==> config.mk <==
export PLATFORM = ihp-sg13g2
export DESIGN_NAME = ins_issue_ctrl_flat
export DESIGN_NICKNAME = d
export VERILOG_FILES = /design/src/rtl/ins_issue_if.sv /design/src/rtl/ins_issue_ctrl.sv /design/src/flat_wrapper.sv
export SDC_FILE = /design/constraint.sdc
export NUM_CORES = 1
export LEC_CHECK = 0
export ABC_CLOCK_PERIOD_IN_PS = 1300
export BUFFER_PORTS_ARGS = -buffer_cell sg13g2_buf_4
export CELL_PAD_IN_SITES_DETAIL_PLACEMENT = 1
export CELL_PAD_IN_SITES_GLOBAL_PLACEMENT = 1
export CORE_MARGIN = 24
export CORE_UTILIZATION = 34
export DETAILED_ROUTE_END_ITERATION = 12
export PLACE_DENSITY_LB_ADDON = 0.3
export SLEW_MARGIN = 20
export SYNTH_ARGS = -nofsm -noshare
export SYNTH_HDL_FRONTEND = slang
export SYNTH_SLANG_ARGS = --single-unit
==> constraint.sdc <==
create_clock -name clk -period 1.3 [get_ports clk]
set_input_delay 0.13 -clock clk [delete_from_list [all_inputs] [get_ports clk]]
set_output_delay 0.13 -clock clk [all_outputs]
set_load 0.03 [all_outputs]
==> src/rtl/ins_issue_if.sv <==
// Bundle of host, program-memory and decoder-feedback signals around the issue controller.
// The master modport is the controller's view; slave is the surrounding system.
interface ins_issue_if #(
    parameter int INS_W     = 32,
    parameter int IMEMADDRW = 10,
    parameter int DLY_W     = 4
);
    logic                 start;
    logic [IMEMADDRW-1:0] start_addr;
    logic                 stall;
    logic                 imem_en;
    logic [IMEMADDRW-1:0] imem_addr;
    logic [INS_W-1:0]     imem_dout;
    logic [INS_W-1:0]     instruction;
    logic                 dec_delay_src_dst_sel;
    logic [DLY_W-1:0]     dec_delay_src_dst;
    logic                 dec_dst_jmp_addr_sel;
    logic [IMEMADDRW-1:0] dec_dst_jmp_addr;
    logic                 busy;
    logic                 done;
    logic [IMEMADDRW-1:0] pc;

    modport master (
        input  start, start_addr, stall, imem_dout,
               dec_delay_src_dst_sel, dec_delay_src_dst,
               dec_dst_jmp_addr_sel, dec_dst_jmp_addr,
        output imem_en, imem_addr, instruction, busy, done, pc
    );

    modport slave (
        output start, start_addr, stall, imem_dout,
               dec_delay_src_dst_sel, dec_delay_src_dst,
               dec_dst_jmp_addr_sel, dec_dst_jmp_addr,
        input  imem_en, imem_addr, instruction, busy, done, pc
    );
endinterface

==> src/rtl/ins_issue_ctrl.sv <==
// Issue controller: fetches from synchronous program memory and feeds the decoder one
// instruction or nop per cycle, honouring decoder jumps/delays, external stall and halt.
module ins_issue_ctrl #(
    parameter int INS_W     = 32,
    parameter int IMEMADDRW = 10,
    parameter int DLY_W     = 4
) (
    input logic        clk,
    input logic        rst,
    ins_issue_if.master bus
);
    typedef enum logic [1:0] {IDLE, RUN, WAIT} state_t;

    state_t               r_state;
    logic [INS_W-1:0]     r_ins_q;
    logic                 r_issue_v;
    logic [IMEMADDRW-1:0] r_pc;
    logic [DLY_W-1:0]     r_cnt;
    logic                 r_done;

    logic w_jump, w_delay, w_adv, w_halt, w_fetch_seq;

    // Decoder feedback is only trusted when a real instruction is on the bus.
    assign w_jump  = (r_state == RUN) && r_issue_v && bus.dec_dst_jmp_addr_sel;
    assign w_delay = (r_state == RUN) && r_issue_v && bus.dec_delay_src_dst_sel
                     && (bus.dec_delay_src_dst != '0);

    assign w_adv = ((r_state == RUN)  && !w_jump && !w_delay && !bus.stall) ||
                   ((r_state == WAIT) && (r_cnt == '0) && !bus.stall);
    assign w_halt      = w_adv && (&bus.imem_dout);
    assign w_fetch_seq = w_adv && !w_halt;

    always_comb begin
        bus.imem_en   = 1'b0;
        bus.imem_addr = r_pc;
        if (r_state == IDLE) begin
            bus.imem_en   = bus.start;
            bus.imem_addr = bus.start_addr;
        end else if (w_jump) begin
            bus.imem_en   = 1'b1;
            bus.imem_addr = bus.dec_dst_jmp_addr;
        end else if (w_fetch_seq) begin
            bus.imem_en   = 1'b1;
        end
    end

    always_ff @(posedge clk or posedge rst) begin
        if (rst) begin
            r_state   <= IDLE;
            r_ins_q   <= '0;
            r_issue_v <= 1'b0;
            r_pc      <= '0;
            r_cnt     <= '0;
            r_done    <= 1'b0;
        end else begin
            r_done <= 1'b0;
            if (r_state == IDLE) begin
                r_ins_q   <= '0;
                r_issue_v <= 1'b0;
                if (bus.start) begin
                    r_pc    <= bus.start_addr + IMEMADDRW'(1);
                    r_state <= RUN;
                end
            end else begin
                if (w_jump)
                    r_pc <= bus.dec_dst_jmp_addr + IMEMADDRW'(1);
                else if (w_fetch_seq)
                    r_pc <= r_pc + IMEMADDRW'(1);

                if (w_halt) begin
                    r_ins_q   <= '0;
                    r_issue_v <= 1'b0;
                    r_state   <= IDLE;
                    r_done    <= 1'b1;
                end else if (w_adv) begin
                    r_ins_q   <= bus.imem_dout;
                    r_issue_v <= 1'b1;
                    r_state   <= RUN;
                end else begin
                    r_ins_q   <= '0;
                    r_issue_v <= 1'b0;
                    if (w_delay) begin
                        r_cnt   <= bus.dec_delay_src_dst - DLY_W'(1);
                        r_state <= WAIT;
                    end else if ((r_state == WAIT) && (r_cnt != '0)) begin
                        r_cnt <= r_cnt - DLY_W'(1);
                    end
                end
            end
        end
    end

    assign bus.instruction = r_ins_q;
    assign bus.busy        = (r_state != IDLE);
    assign bus.done        = r_done;
    assign bus.pc          = r_pc;
endmodule

==> src/flat_wrapper.sv <==
// flat-port wrapper written by rule: the top's interface ports become plain ports
module ins_issue_ctrl_flat 
#(
    parameter int INS_W     = 32,
    parameter int IMEMADDRW = 10,
    parameter int DLY_W     = 4
)
  (clk, rst, bus_start, bus_start_addr, bus_stall, bus_imem_dout, bus_dec_delay_src_dst_sel, bus_dec_delay_src_dst, bus_dec_dst_jmp_addr_sel, bus_dec_dst_jmp_addr, bus_imem_en, bus_imem_addr, bus_instruction, bus_busy, bus_done, bus_pc);
  ins_issue_if #(.INS_W(INS_W), .IMEMADDRW(IMEMADDRW), .DLY_W(DLY_W)) bus_i ();
  input logic clk;
  input logic rst;
  input wire logic [$bits(bus_i.start)-1:0] bus_start;
  input wire logic [$bits(bus_i.start_addr)-1:0] bus_start_addr;
  input wire logic [$bits(bus_i.stall)-1:0] bus_stall;
  input wire logic [$bits(bus_i.imem_dout)-1:0] bus_imem_dout;
  input wire logic [$bits(bus_i.dec_delay_src_dst_sel)-1:0] bus_dec_delay_src_dst_sel;
  input wire logic [$bits(bus_i.dec_delay_src_dst)-1:0] bus_dec_delay_src_dst;
  input wire logic [$bits(bus_i.dec_dst_jmp_addr_sel)-1:0] bus_dec_dst_jmp_addr_sel;
  input wire logic [$bits(bus_i.dec_dst_jmp_addr)-1:0] bus_dec_dst_jmp_addr;
  output wire logic [$bits(bus_i.imem_en)-1:0] bus_imem_en;
  output wire logic [$bits(bus_i.imem_addr)-1:0] bus_imem_addr;
  output wire logic [$bits(bus_i.instruction)-1:0] bus_instruction;
  output wire logic [$bits(bus_i.busy)-1:0] bus_busy;
  output wire logic [$bits(bus_i.done)-1:0] bus_done;
  output wire logic [$bits(bus_i.pc)-1:0] bus_pc;
  assign bus_i.start = bus_start;
  assign bus_i.start_addr = bus_start_addr;
  assign bus_i.stall = bus_stall;
  assign bus_i.imem_dout = bus_imem_dout;
  assign bus_i.dec_delay_src_dst_sel = bus_dec_delay_src_dst_sel;
  assign bus_i.dec_delay_src_dst = bus_dec_delay_src_dst;
  assign bus_i.dec_dst_jmp_addr_sel = bus_dec_dst_jmp_addr_sel;
  assign bus_i.dec_dst_jmp_addr = bus_dec_dst_jmp_addr;
  assign bus_imem_en = bus_i.imem_en;
  assign bus_imem_addr = bus_i.imem_addr;
  assign bus_instruction = bus_i.instruction;
  assign bus_busy = bus_i.busy;
  assign bus_done = bus_i.done;
  assign bus_pc = bus_i.pc;
  ins_issue_ctrl #(.INS_W(INS_W), .IMEMADDRW(IMEMADDRW), .DLY_W(DLY_W)) u_core (.clk(clk), .rst(rst), .bus(bus_i));
endmodule
# Yosys cells after proc, flatten, opt, wreduce, memory -nomap -nowiden
# Index checks and enable logic that the tools add are counted.
# word_totals
regBits,50
# classes
reduce_logical,29
n_eq_ne,3
n_mux,24
add_sub_neg,5
n_bitwise,3
# op_table
cell,count
$mux W32,3
$mux W10,6
$reduce_and A32 Y1,1
$add A10 B1 Y10 const B,3
$logic_and A1 B1 Y1,12
$reduce_bool A4 Y1,3
$mux W2,5
$mux W1,8
$mux W4,2
$sub A4 B1 Y4 const B,2
$logic_not A1 Y1,4
$logic_not A4 Y1,1
$reduce_and A2 Y1,2
$reduce_and A4 Y1,1
$reduce_bool A2 Y1,2
$not A1 Y1,3
$reduce_bool A3 Y1,1
$eq A2 B1 Y1 const B,1
$eq A2 B2 Y1 const B,1
$logic_not A2 Y1,1
$ne A2 B2 Y1 const B,1
$logic_or A1 B1 Y1,1

# Depth between registers and ports, before layout
# depth
word_depth,14
depth_mapped,9

# Worst setup path before layout
# No wires, ideal clock.
# synth_timing
path_kind,register to register
startpoint,reg u_core.r_state[1]
endpoint,reg u_core.r_pc[9] (netlist: u_core.bus.pc[9])
stages_incl_launch_ff,9
t_arrival_ns,1.302
setup_time_ns,0.119
synth_period_minus_slack_ns,1.421
required_time_ns,1.181
setup_slack_ns,-0.121
path_cell_list,dfrbpq_1 > nor2_2 > inv_1 > o21ai_1 > a21o_1 > inv_1 > nand4_1 > or4_1 > nand3_1
# synth_via
elab_chain_len,13
word_cells_on_any_way,23
cone_classes,eq/ne (3); mux (2); reduce/logical (18)
# synth_rtl
item,line,text
"start, declared",ins_issue_ctrl.sv:14,state_t r_state;
"start signal, assigned",ins_issue_ctrl.sv:49,r_state <= IDLE;
"start signal, assigned",ins_issue_ctrl.sv:62,r_state <= RUN;
"start signal, assigned",ins_issue_ctrl.sv:73,r_state <= IDLE;
$eq A2 B1 Y1,"ins_issue_ctrl.sv:24, ins_issue_ctrl.sv:25, ins_issue_ctrl.sv:28",
$logic_and A1 B1 Y1,"ins_issue_ctrl.sv:24, ins_issue_ctrl.sv:25",
$logic_and A1 B1 Y1 (on tied branches),"ins_issue_ctrl.sv:24, ins_issue_ctrl.sv:25",
$logic_not A1 Y1 or $logic_and A1 B1 Y1 (tied branches),"ins_issue_ctrl.sv:28, ins_issue_ctrl.sv:26",
$logic_and A1 B1 Y1 or $logic_not A1 Y1 (tied branches),ins_issue_ctrl.sv:28,assign w_adv = ((r_state == RUN) && !w_jump && !w_delay && !bus.stall) ||
$logic_and A1 B1 Y1 (2 in a row),ins_issue_ctrl.sv:28,
$logic_or A1 B1 Y1,ins_issue_ctrl.sv:28,
$logic_and A1 B1 Y1,ins_issue_ctrl.sv:30,assign w_halt = w_adv && (&bus.imem_dout);
$logic_not A1 Y1,ins_issue_ctrl.sv:31,assign w_fetch_seq = w_adv && !w_halt;
$logic_and A1 B1 Y1,ins_issue_ctrl.sv:31,
$reduce_bool A3 Y1 (no line),n/a,
$reduce_and A2 Y1 (no line),n/a,
"end signal, assigned",ins_issue_ctrl.sv:61,r_pc <= bus.start_addr + IMEMADDRW'(1);
"end signal, assigned",ins_issue_ctrl.sv:66,r_pc <= bus.dec_dst_jmp_addr + IMEMADDRW'(1);
"end signal, assigned",ins_issue_ctrl.sv:68,r_pc <= r_pc + IMEMADDRW'(1);
"end, declared",ins_issue_ctrl.sv:17,logic [IMEMADDRW-1:0] r_pc;
# Several ways; a longest one is shown, not always the timed one.
# A chain may end at the register's enable or synchronous reset.

# Worst setup path in the final report
# layout_timing
startpoint,reg u_core.r_issue_v
endpoint,out bus_imem_addr[9]
# layout_via
elab_chain_len,4
# layout_rtl
item,line,text
"start, declared",ins_issue_ctrl.sv:16,logic r_issue_v;
"start signal, assigned",ins_issue_ctrl.sv:51,r_issue_v <= 1'b0;
"start signal, assigned",ins_issue_ctrl.sv:59,r_issue_v <= 1'b0;
"start signal, assigned",ins_issue_ctrl.sv:72,r_issue_v <= 1'b0;
$logic_and A1 B1 Y1 (2 in a row),ins_issue_ctrl.sv:24,assign w_jump = (r_state == RUN) && r_issue_v && bus.dec_dst_jmp_addr_sel;
$mux W10,ins_issue_ctrl.sv:39,end else if (w_jump) begin
$mux W10,ins_issue_ctrl.sv:36,if (r_state == IDLE) begin
"end, declared",flat_wrapper.sv:21,output wire logic [$bits(bus_i.imem_addr)-1:0] bus_imem_addr;
# No other way between the ends.

==> impl_metrics.toml <==
[clocking]
htreeDepth = 3
clock_sinks = 50
path_clk_slew_ns = 0.05
clk_path_buf_depth = 2
numCtsBuffers = 9
cts_tree = "built"
hold_buffers = 0
cts_root_buf = "buf_4"
insertion_delay_ns = 0.23

[power]
peakVddDrop_mv = 14.6
clkPwrFrac_pct = 7.0
pwr-share-comb_pct = 59.8
power.density_nw_per_um2 = 1140
internal_power_uw = 5830
p_leak_uw = 0.348
seq_power_share_pct = 33.2
total_power_uw = 9030
p_switching_uw = 3190
swShare_pct = 35.4

[yosys]
synth_top_area_cell = "dfrbpq_1"
ys_ff_latch = 50
synth_top_cells_by_area = "dfrbpq_1 53%, and2_1 7.4%, o21ai_1 5.9%, nand4_1 2.6%, nand2_1 2.3%"
synth_sequential_area_ratio_pct = 52.7
syn_area_um2 = 4650
synth_top_area_share_pct = 52.7
synth_nets = 330
avgSynthCellArea_um2 = 17.3
synth_cell_types = 32
synthCells = 268
yosysWarningCount = 1

[placement]
place.gp.congestion = 0.558
io_buffers = 116
dp_hpwl_um = 11800
dp.cells = 442
place_area_um2 = 6860
dp_worst_setup_slack_ns = -0.108

[hold_path]
worstHoldPathType = "primary input to flip-flop"

[layout]
diodes = 0
final_common_cell = "buf_4"
layout-drive-gt1-share_pct = 40.7
syn_to_final_growth_pct = 70.1
layout_common_cells = "119 x buf_4, 85 x buf_1, 47 x dfrbpq_1"
final_cell_count_no_fill = 516
design_area_um2 = 7910
fillers = 882
final_nets = 573

[status]
violations = "negative setup slack"
status = "finished, violations left"

[routing]
post_drt_wl_per_cell_um = 31.4
avgViaCountPerCell = 5.60
drtIter0Drc = 192
via_count = 2889
drc = 0
first_pass_iters = 4
drt-total-wl_um = 16200
final_antenna_net_count = 0

[sta]
tightest_slew_ns = 0.279
fin_ws_ns = -0.211
fmax_ghz = 0.662
finClkSkew_ns = 0.00737
slew-limit-headroom_pct = 88.9
fin_crit_sh_pct = 116
grt_setup_unrepaired = "yes"
setup_viol = 52
drv_fanout = 0
whs_ns = 0.0449
fin_crit_ns = 1.51
hold_violations = 0
maxSlewViolCount = 0

[global_route]
gr-total-overflow = 0
grt_pass1_vias = 2970
use_metal4_pct = 0.0844
grt_util_metal3_pct = 10.6
grtUsageTotal_pct = 7.56
grt-busiest-layer = "Metal2"
grt_max_degree = 9
antenna_found_initial = 0
grtUsagemetal2_pct = 20.8
grt_pass1_wl_um = 22500

[setup_path]
worstPathArrival_ns = 1.38
crit_fanout = 6
critPathLaunchType = "flip-flop"
critical_path_required_ns = 1.17
worstPathCellList = "and2_2 -> buf_2 -> mux2_1 -> a221oi_1 -> inv_2 -> buf_2 -> buf_8"
crit_top_cell = "buf_2"
slowest_stage = "a221oi_1"
critPathKind = "flip-flop to primary output"
endpoint_kind = "primary output"
max_stage_delay_ns = 0.25
reg2reg_slack_ns = -0.15

[die]
die_w_um = 165
fp.dieArea_um2 = 27200
nWellTaps = 0
pin_count = 117
start_util_pct = 35.1
core_um2 = 13200
die_h_um = 165
placementRows = 30

[flow_run]
maxCapViolCount = 0
## per-stage QoR
stage               util, %  TNS, ns
global route           59.8   -10.15
global placement       51.8   -0.610
floorplan                 -        0
detailed placement     51.8    -1.00
finish                 59.8    -5.03
CTS                    57.8    -1.26
## critical path: cells and delay by family, from the launching register on
family / cells / cell delay (ns)
buf+inv: 4 / 0.38
compound gates: 1 / 0.25
flops: 1 / 0.21
mux: 1 / 0.16
simple gates: 1 / 0.15
## synthesized netlist by cell type, drive strengths merged
library cell and instances:
dfrbpq 50, nand3b 1, nor4 11, inv 13, buf 13, nand3 3, xor2 2, and2 38
and4 1, nand2b 10, mux2 4, a21oi 9, or3 2, nor2b 10, or4 6, nor3 8
nor2 13, and3 1, nand4 11, o21ai 30, a221oi 5, a21o 8, xnor2 4, nand2 15
## what timing repair did
item / in CTS / in global routing
resized for setup: 48 / 32
pin swaps: 30 / 26
setup endpoints to repair: 50 / 55
setup buffers: 49 / 28
## power by group through the flow
stage / Combinational [uW] / Sequential (uW) / Clock, uW
final: 5400 / 3000 / 627
after global routing: 5780 / 3040 / 716
after CTS: 4920 / 2980 / 640
after detailed placement: 4000 / 3010 / 0
after global placement: 3910 / 3000 / 0
after floorplan: 1860 / 3310 / 0
## path summary, 6_finish.rpt
kind | startpoint | end | cells past startpoint
min | bus_imem_dout[22] | u_core.bus.instruction[22]$_DFF_PP0_ | 2
min reg2reg | u_core.bus.pc[0]$_DFFE_PP0P_ | u_core.bus.pc[0]$_DFFE_PP0P_ | 2
max in group asynchronous | rst | u_core.bus.instruction[31]$_DFF_PP0_ | 4
max | u_core.r_issue_v$_DFF_PP0_ | bus_imem_addr[9] | 7
min in group asynchronous | rst | u_core.bus.instruction[14]$_DFF_PP0_ | 2
max reg2reg | u_core.r_issue_v$_DFF_PP0_ | u_core.bus.pc[5]$_DFFE_PP0P_ | 9
## per-layer routing
layer	up-vias	routed length (um)
Metal1	1465	-
Metal2	1333	9670
Metal3	88	5870
Metal4	3	643
Metal5	-	33
## state kept, by name, summed over array words and instances (netlist names)
name,count
u_core.r_issue_v,1
u_core.bus.done,1
u_core.bus.pc,10
u_core.r_state,2
u_core.bus.instruction,32
u_core.r_cnt,4
## area by class of cell
class	instances	area, um^2	share of cell area [%]
clock buffer	10	138	1.74
clock inverter	6	32.7	0.413
inverter	13	103	1.31
multi-input combinational	192	2060	26.0
sequential	50	2450	31.1
timing repair buffer	245	3120	39.5
## cells by family (layout without fill, tap and decap cells)
group	after synthesis	after routing	share of synthesized area [%]
buffers and inverters	26	274	5.47
XOR/XNOR	6	6	1.87
flip-flops	50	50	52.7
AO/OA/AOI/OAI	52	52	11.4
AND/OR/NAND/NOR	130	130	27.0
multiplexers	4	4	1.56
(Power assumes the default switching activity.)
